===== config.mk =====
export PLATFORM = asap7
export DESIGN_NAME = axis_width_upsizer_flat
export DESIGN_NICKNAME = d
export VERILOG_FILES = /design/src/rtl/axis_width_upsizer_if.sv /design/src/rtl/axis_width_upsizer.sv /design/src/flat_wrapper.sv
export SDC_FILE = /design/constraint.sdc
export NUM_CORES = 2
export LEC_CHECK = 0
export BUFFER_PORTS_ARGS = -buffer_cell BUFx2_ASAP7_75t_R
export CORE_AREA = 1 1 39.1 39.3
export CORNER = BC
export CTS_BUF_LIST = BUFx16f_ASAP7_75t_R
export DETAILED_ROUTE_END_ITERATION = 12
export DIE_AREA = 0 0 40.1 40.3
export MAX_ROUTING_LAYER = M5
export PLACE_DENSITY = 0.71
export SETUP_SLACK_MARGIN = 10.0
export SLEW_MARGIN = 30
export SYNTH_ARGS = -nofsm -noshare
export SYNTH_HDL_FRONTEND = slang
export SYNTH_SLANG_ARGS = --single-unit

===== constraint.sdc =====
# times in ps, capacitances in fF
create_clock -name clk -period 2680 [get_ports clk]
set_input_delay 134 -clock clk [delete_from_list [all_inputs] [get_ports clk]]
set_output_delay 134 -clock clk [all_outputs]
set_load 0.5 [all_outputs]

===== src/rtl/axis_width_upsizer_if.sv =====
// Stream bundle around the narrow-to-wide upsizer: narrow input stream,
// wide output stream with per-lane keep. The upsizer uses the slave view;
// whatever drives its input and sinks its output uses the master view.
interface axis_width_upsizer_if #(
    parameter int IN_W  = 64,
    parameter int RATIO = 8
);
    // Narrow input side
    logic [IN_W-1:0]       axis_data_i;
    logic                  axis_valid_i;
    logic                  axis_last_i;
    logic                  axis_ready_o;

    // Wide output side
    logic [IN_W*RATIO-1:0] axis_data_o;
    logic                  axis_valid_o;
    logic                  axis_last_o;
    logic [RATIO-1:0]      axis_keep_o;
    logic                  axis_ready_i;

    // Upsizer view
    modport slave (
        input  axis_data_i,
        input  axis_valid_i,
        input  axis_last_i,
        output axis_ready_o,
        output axis_data_o,
        output axis_valid_o,
        output axis_last_o,
        output axis_keep_o,
        input  axis_ready_i
    );

    // Producer / consumer view
    modport master (
        output axis_data_i,
        output axis_valid_i,
        output axis_last_i,
        input  axis_ready_o,
        input  axis_data_o,
        input  axis_valid_o,
        input  axis_last_o,
        input  axis_keep_o,
        output axis_ready_i
    );
endinterface


===== src/rtl/axis_width_upsizer.sv =====
// Packs IN_W-bit stream words into IN_W*RATIO-bit beats. Words fill lanes
// from lane 0 upward; a beat is emitted when the top lane is filled or the
// word carries last, in which case unused upper lanes are zero with keep=0.
// A single output register feeds the downstream FIFO; the input is stalled
// only while that register holds a beat the FIFO is not taking.
module axis_width_upsizer #(
    parameter int IN_W  = 64,
    parameter int RATIO = 8
) (
    input  logic                clk,
    input  logic                rst,
    axis_width_upsizer_if.slave bus
);
    localparam int OUT_W = IN_W * RATIO;
    localparam int CNT_W = (RATIO > 1) ? $clog2(RATIO) : 1;
    localparam logic [CNT_W-1:0] LAST_LANE = CNT_W'(RATIO - 1);

    // Lane counter and assembly buffer
    logic [CNT_W-1:0] cnt_q, cnt_d;
    logic [OUT_W-1:0] asm_data_q, asm_data_d;
    logic [RATIO-1:0] asm_keep_q, asm_keep_d;

    // Output register
    logic [OUT_W-1:0] out_data_q, out_data_d;
    logic [RATIO-1:0] out_keep_q, out_keep_d;
    logic             out_last_q, out_last_d;
    logic             out_valid_q, out_valid_d;

    // Handshake terms
    logic ready;
    logic accept;
    logic complete;
    logic consume;

    // Assembly contents with the current input word merged into lane cnt
    logic [RATIO-1:0] lane_sel;
    logic [OUT_W-1:0] merged_data;
    logic [RATIO-1:0] merged_keep;

    // The input may advance whenever the output register is empty or is
    // being drained this very cycle; this is a deliberate comb path from
    // axis_ready_i so full throughput needs no skid buffer.
    assign ready    = ~out_valid_q | bus.axis_ready_i;
    assign accept   = bus.axis_valid_i & ready;
    assign consume  = out_valid_q & bus.axis_ready_i;
    assign complete = accept & ((cnt_q == LAST_LANE) | bus.axis_last_i);

    generate
        for (genvar gi = 0; gi < RATIO; gi++) begin : g_lane
            assign lane_sel[gi] = (cnt_q == CNT_W'(gi));
            assign merged_data[gi*IN_W +: IN_W] =
                lane_sel[gi] ? bus.axis_data_i : asm_data_q[gi*IN_W +: IN_W];
            assign merged_keep[gi] = asm_keep_q[gi] | lane_sel[gi];
        end
    endgenerate

    // Next-state: assemble accepted words, hand completed beats to the
    // output register, retire the output beat when the FIFO takes it.
    always_comb begin
        cnt_d       = cnt_q;
        asm_data_d  = asm_data_q;
        asm_keep_d  = asm_keep_q;
        out_data_d  = out_data_q;
        out_keep_d  = out_keep_q;
        out_last_d  = out_last_q;
        out_valid_d = out_valid_q;

        if (consume) begin
            out_valid_d = 1'b0;
        end

        if (complete) begin
            // A load in the same cycle as a consume overrides the clear,
            // so back-to-back beats keep out_valid high.
            out_data_d  = merged_data;
            out_keep_d  = merged_keep;
            out_last_d  = bus.axis_last_i;
            out_valid_d = 1'b1;
            asm_data_d  = '0;
            asm_keep_d  = '0;
            cnt_d       = '0;
        end else if (accept) begin
            asm_data_d  = merged_data;
            asm_keep_d  = merged_keep;
            cnt_d       = cnt_q + CNT_W'(1);
        end
    end

    // State registers; reset discards any partial packet and the output beat
    always_ff @(posedge clk or posedge rst) begin
        if (rst) begin
            cnt_q       <= '0;
            asm_data_q  <= '0;
            asm_keep_q  <= '0;
            out_data_q  <= '0;
            out_keep_q  <= '0;
            out_last_q  <= 1'b0;
            out_valid_q <= 1'b0;
        end else begin
            cnt_q       <= cnt_d;
            asm_data_q  <= asm_data_d;
            asm_keep_q  <= asm_keep_d;
            out_data_q  <= out_data_d;
            out_keep_q  <= out_keep_d;
            out_last_q  <= out_last_d;
            out_valid_q <= out_valid_d;
        end
    end

    assign bus.axis_ready_o = ready;
    assign bus.axis_valid_o = out_valid_q;
    assign bus.axis_data_o  = out_data_q;
    assign bus.axis_keep_o  = out_keep_q;
    assign bus.axis_last_o  = out_last_q;
endmodule

===== src/flat_wrapper.sv =====
// flat-port wrapper written by rule: the top's interface ports become plain ports
module axis_width_upsizer_flat 
#(
    parameter int IN_W  = 64,
    parameter int RATIO = 8
)
  (clk, rst, bus_axis_data_i, bus_axis_valid_i, bus_axis_last_i, bus_axis_ready_o, bus_axis_data_o, bus_axis_valid_o, bus_axis_last_o, bus_axis_keep_o, bus_axis_ready_i);
  axis_width_upsizer_if #(.IN_W(IN_W), .RATIO(RATIO)) bus_i ();
  input  logic clk;
  input  logic rst;
  input wire logic [$bits(bus_i.axis_data_i)-1:0] bus_axis_data_i;
  input wire logic [$bits(bus_i.axis_valid_i)-1:0] bus_axis_valid_i;
  input wire logic [$bits(bus_i.axis_last_i)-1:0] bus_axis_last_i;
  output wire logic [$bits(bus_i.axis_ready_o)-1:0] bus_axis_ready_o;
  output wire logic [$bits(bus_i.axis_data_o)-1:0] bus_axis_data_o;
  output wire logic [$bits(bus_i.axis_valid_o)-1:0] bus_axis_valid_o;
  output wire logic [$bits(bus_i.axis_last_o)-1:0] bus_axis_last_o;
  output wire logic [$bits(bus_i.axis_keep_o)-1:0] bus_axis_keep_o;
  input wire logic [$bits(bus_i.axis_ready_i)-1:0] bus_axis_ready_i;
  assign bus_i.axis_data_i = bus_axis_data_i;
  assign bus_i.axis_valid_i = bus_axis_valid_i;
  assign bus_i.axis_last_i = bus_axis_last_i;
  assign bus_axis_ready_o = bus_i.axis_ready_o;
  assign bus_axis_data_o = bus_i.axis_data_o;
  assign bus_axis_valid_o = bus_i.axis_valid_o;
  assign bus_axis_last_o = bus_i.axis_last_o;
  assign bus_axis_keep_o = bus_i.axis_keep_o;
  assign bus_i.axis_ready_i = bus_axis_ready_i;
  axis_width_upsizer #(.IN_W(IN_W), .RATIO(RATIO)) u_core (.clk(clk), .rst(rst), .bus(bus_i));
endmodule

==> flow_metrics.py <==
metrics = {
    "job": {
        "drv_cap": 0,
    },
    "clocking": {
        "cts_buffers": 53,
        "cts.clk_slew.worst_paths_ps": 14,
        "cts_setup_buffers": 0,
        "cts_tree": "done",
        "htreeDepth": 2,
        "postCtsResizedCells": 0,
        "clockBufferDepth": 3,
        "clk_latency_ps": 72,
        "cts-root-buf": "BUFx16f",
        "cts_num_sinks": 1045,
        "holdBufCountCts": 0,
    },
    "detailed_routing": {
        "ant_nets": 0,
        "routed_wl_um": 20710,
        "first_iter_violations": 2144,
        "drc": 0,
        "viasPerCell": 8.491,
        "vias": 54630,
        "drtPass1Iterations": 6,
        "wl_per_cell_um": 3.219,
    },
    "final_layout": {
        "utilization_pct": 55.88,
        "drive_gt1_share_pct": 22.53,
        "final_net_count": 6112,
        "seqCellArea_um2": 396.1,
        "antenna_cells": 0,
        "fillers": 7301,
        "area_growth_pct": 12.47,
        "multi_input_area_um2": 231.5,
    },
    "yosys": {
        "async_flop_share_pct": 100.0,
        "synth.distinct_cells": 32,
        "synthTopCellsByArea": "DFFASRHQNx1, AO32x1, INVx1",
        "synth_common_cells": "INVx1, DFFASRHQNx1, AO32x1",
        "ys.flop_type": "DFFASRHQNx1",
        "synthCells": 4781,
        "yosys.area.top_type": "DFFASRHQNx1",
        "yosysMostFrequentCell": "INVx1",
        "ys_seq_elements": 1045,
        "synth_area_um2": 720.1,
        "ys_seq_area_share_pct": 55.01,
        "avgSynthCellArea_um2": 0.1506,
        "yosysTopAreaCellShare_pct": 55.01,
        "ys_warn_count": 1,
    },
    "power_and_ir_drop": {
        "powerDensity_mw_per_mm2": 1861,
        "power_mw": 1.508,
        "ir_drop_mv": 1.158,
        "leakagePower_nw": 344.5,
    },
    "timing": {
        "rsz0062_at_grt": "false",
        "final_max_slew_viol_count": 0,
        "fmax_ghz": 1.776,
        "period_share_pct": 21.01,
        "worstMarginPinSlew_ps": 263.3,
        "hold_viol_final": 0,
        "tns_ps": 0,
        "fin_crit_ps": 563.1,
        "skew_ps": 7.270,
        "worst_slew_margin_rel_pct": 17.71,
        "setup_viol": 0,
    },
    "global_route": {
        "grt_max_degree": 160,
        "grt_use_total_pct": 19.31,
        "global_route.overflow_total": 0,
        "grt_first_pass_wirelength_um": 29800,
        "grt_pass1_vias": 46140,
    },
    "floorplanning": {
        "ios": 592,
        "num_rows": 141,
        "die_area_mm2": 0.001616,
        "fp.dieW_um": 40.10,
        "core-area_mm2": 0.001449,
        "die_h_um": 40.30,
        "start_util_pct": 49.69,
    },
    "worst_setup_path": {
        "crit_arrival_ps": 651,
        "cp_num_buf_inv": 8,
        "crit_start": "rst",
        "worst_setup_path_end_kind": "asynchronous set/reset pin",
        "r2r_cells": 7,
        "path_max_fanout": 103,
        "cpPeakStageDelay_ps": 83,
        "cp.depth": 8,
        "worstReg2RegStart": "u_core.bus.axis_valid_o$_DFFE_PP0P_",
        "rr_endpoint": "u_core.bus.axis_data_o[229]$_DFFE_PP0P_",
        "critPathKind": "in2async",
        "r2r_slack_ps": 2195,
        "cp_cell_sequence": "BUFx2 -> INVx3 -> BUFx16f -> BUFx6f -> BUFx16f -> BUFx6f -> BUFx3 -> BUFx3",
        "start_kind": "input port",
        "critPathRequiredTime_ps": 2768,
        "crit_slowest_cell": "BUFx3",
        "crit_family": "buffers and inverters",
        "endpoint": "u_core.asm_data_q[467]$_DFFE_PP0P_",
    },
    "placed_design": {
        "portBuffers": 591,
        "gp_congestion": 0.6265,
        "hpwl_um": 12480,
    },
    "status": {
        "status": "complete, no violations",
    },
    "hold_path": {
        "hp-start": "u_core.bus.axis_data_o[144]$_DFFE_PP0P_",
        "hold_class": "reg2reg",
    },
}
## sequential cells by signal, indices dropped and copies added (netlist names)
name,cells
u_core.asm_data_q,512
u_core.asm_keep_q,8
u_core.bus.axis_data_o,512
u_core.bus.axis_keep_o,8
u_core.bus.axis_last_o,1
u_core.bus.axis_valid_o,1
u_core.cnt_q,3
## worst min-delay path by stage
stage | depth (start not counted) | endpoint
after global routing | 1 | u_core.bus.axis_data_o[255]$_DFFE_PP0P_
after global placement | 1 | u_core.bus.axis_data_o[391]$_DFFE_PP0P_
final | 1 | u_core.bus.axis_data_o[144]$_DFFE_PP0P_
after floorplan | 1 | u_core.asm_keep_q[7]$_DFFE_PP0P_
after detailed placement | 1 | u_core.bus.axis_data_o[388]$_DFFE_PP0P_
after CTS | 1 | u_core.bus.axis_data_o[144]$_DFFE_PP0P_
## routing by layer
metal  vias to the layer above  GRT usage, %  share of wire, %  wire, µm
M7                           -             -                 0         0
M6                           0             -                 0         0
M5                           0         2.187               2.5       510
M4                         502         4.869                17      3589
M3                        5876         29.36                48      9906
M2                       30490         36.71                32      6707
M1                       17770             -                 -         -
## placed cells by master, fill, tap and decap left out, types with 21 or more instances in the layout
master	Yosys	layout
AND4x1	64	64
AOI21x1	392	392
AND2x2	67	67
TIEHIx1	1	1045
AO22x2	60	60
DFFASRHQNx1	1045	1045
AO21x1	328	324
BUFx16f	0	80
INVx2	2	23
AO32x1	514	514
BUFx3	34	24
OR4x1	64	64
OA21x2	72	72
OA211x2	384	384
BUFx6f	39	21
INVx1	1102	1105
NAND2x1	134	129
BUFx2	386	591
## report_power, final
| group | leakage (nW) | total [mW] | internal, mW | switching (mW) |
|---|---|---|---|---|
| registers | 114 | 0.640 | 0.563 | 0.0768 |
| clock network | 19.1 | 0.399 | 0.188 | 0.212 |
| logic | 212 | 0.468 | 0.198 | 0.270 |
| total | 345 | 1.51 | 0.949 | 0.559 |
## cells by family after synthesis
| group | after synthesis | synth area share (%) |
|---|---|---|
| flops | 1045 | 55.01 |
| simple gates | 364 | 4.736 |
| buf+inv | 1608 | 12.91 |
| xor+xnor | 1 | 0.02227 |
| compound gates | 1762 | 27.32 |
| other cells | 1 | 0.006074 |
## metrics by stage
stage / instance area (µm²) / hold slack (ps) / worst slack [ps] / std cells
detailed placement: 782.7 / 39.30 / 2105 / 6319
floorplan: 765.8 / 37.81 / 522.5 / 5825
global route: 809.9 / 39.84 / 2112 / 6434
CTS: 802.9 / 39.53 / 2182 / 6412
global placement: 780.2 / 39.08 / 2111 / 6310
finish: 809.9 / 39.09 / 2117 / 6434
## cell type report
class / count / area share [%]
well taps: 353 / 1.271
multi-input cells: 2127 / 28.59
clock inverters: 40 / 0.3960
tie cells: 1045 / 5.644
flip-flops and latches: 1045 / 48.91
inverters: 1105 / 5.980
repair buffers: 666 / 7.113
clock buffers: 53 / 2.099
(Power assumes the default switching activity.)
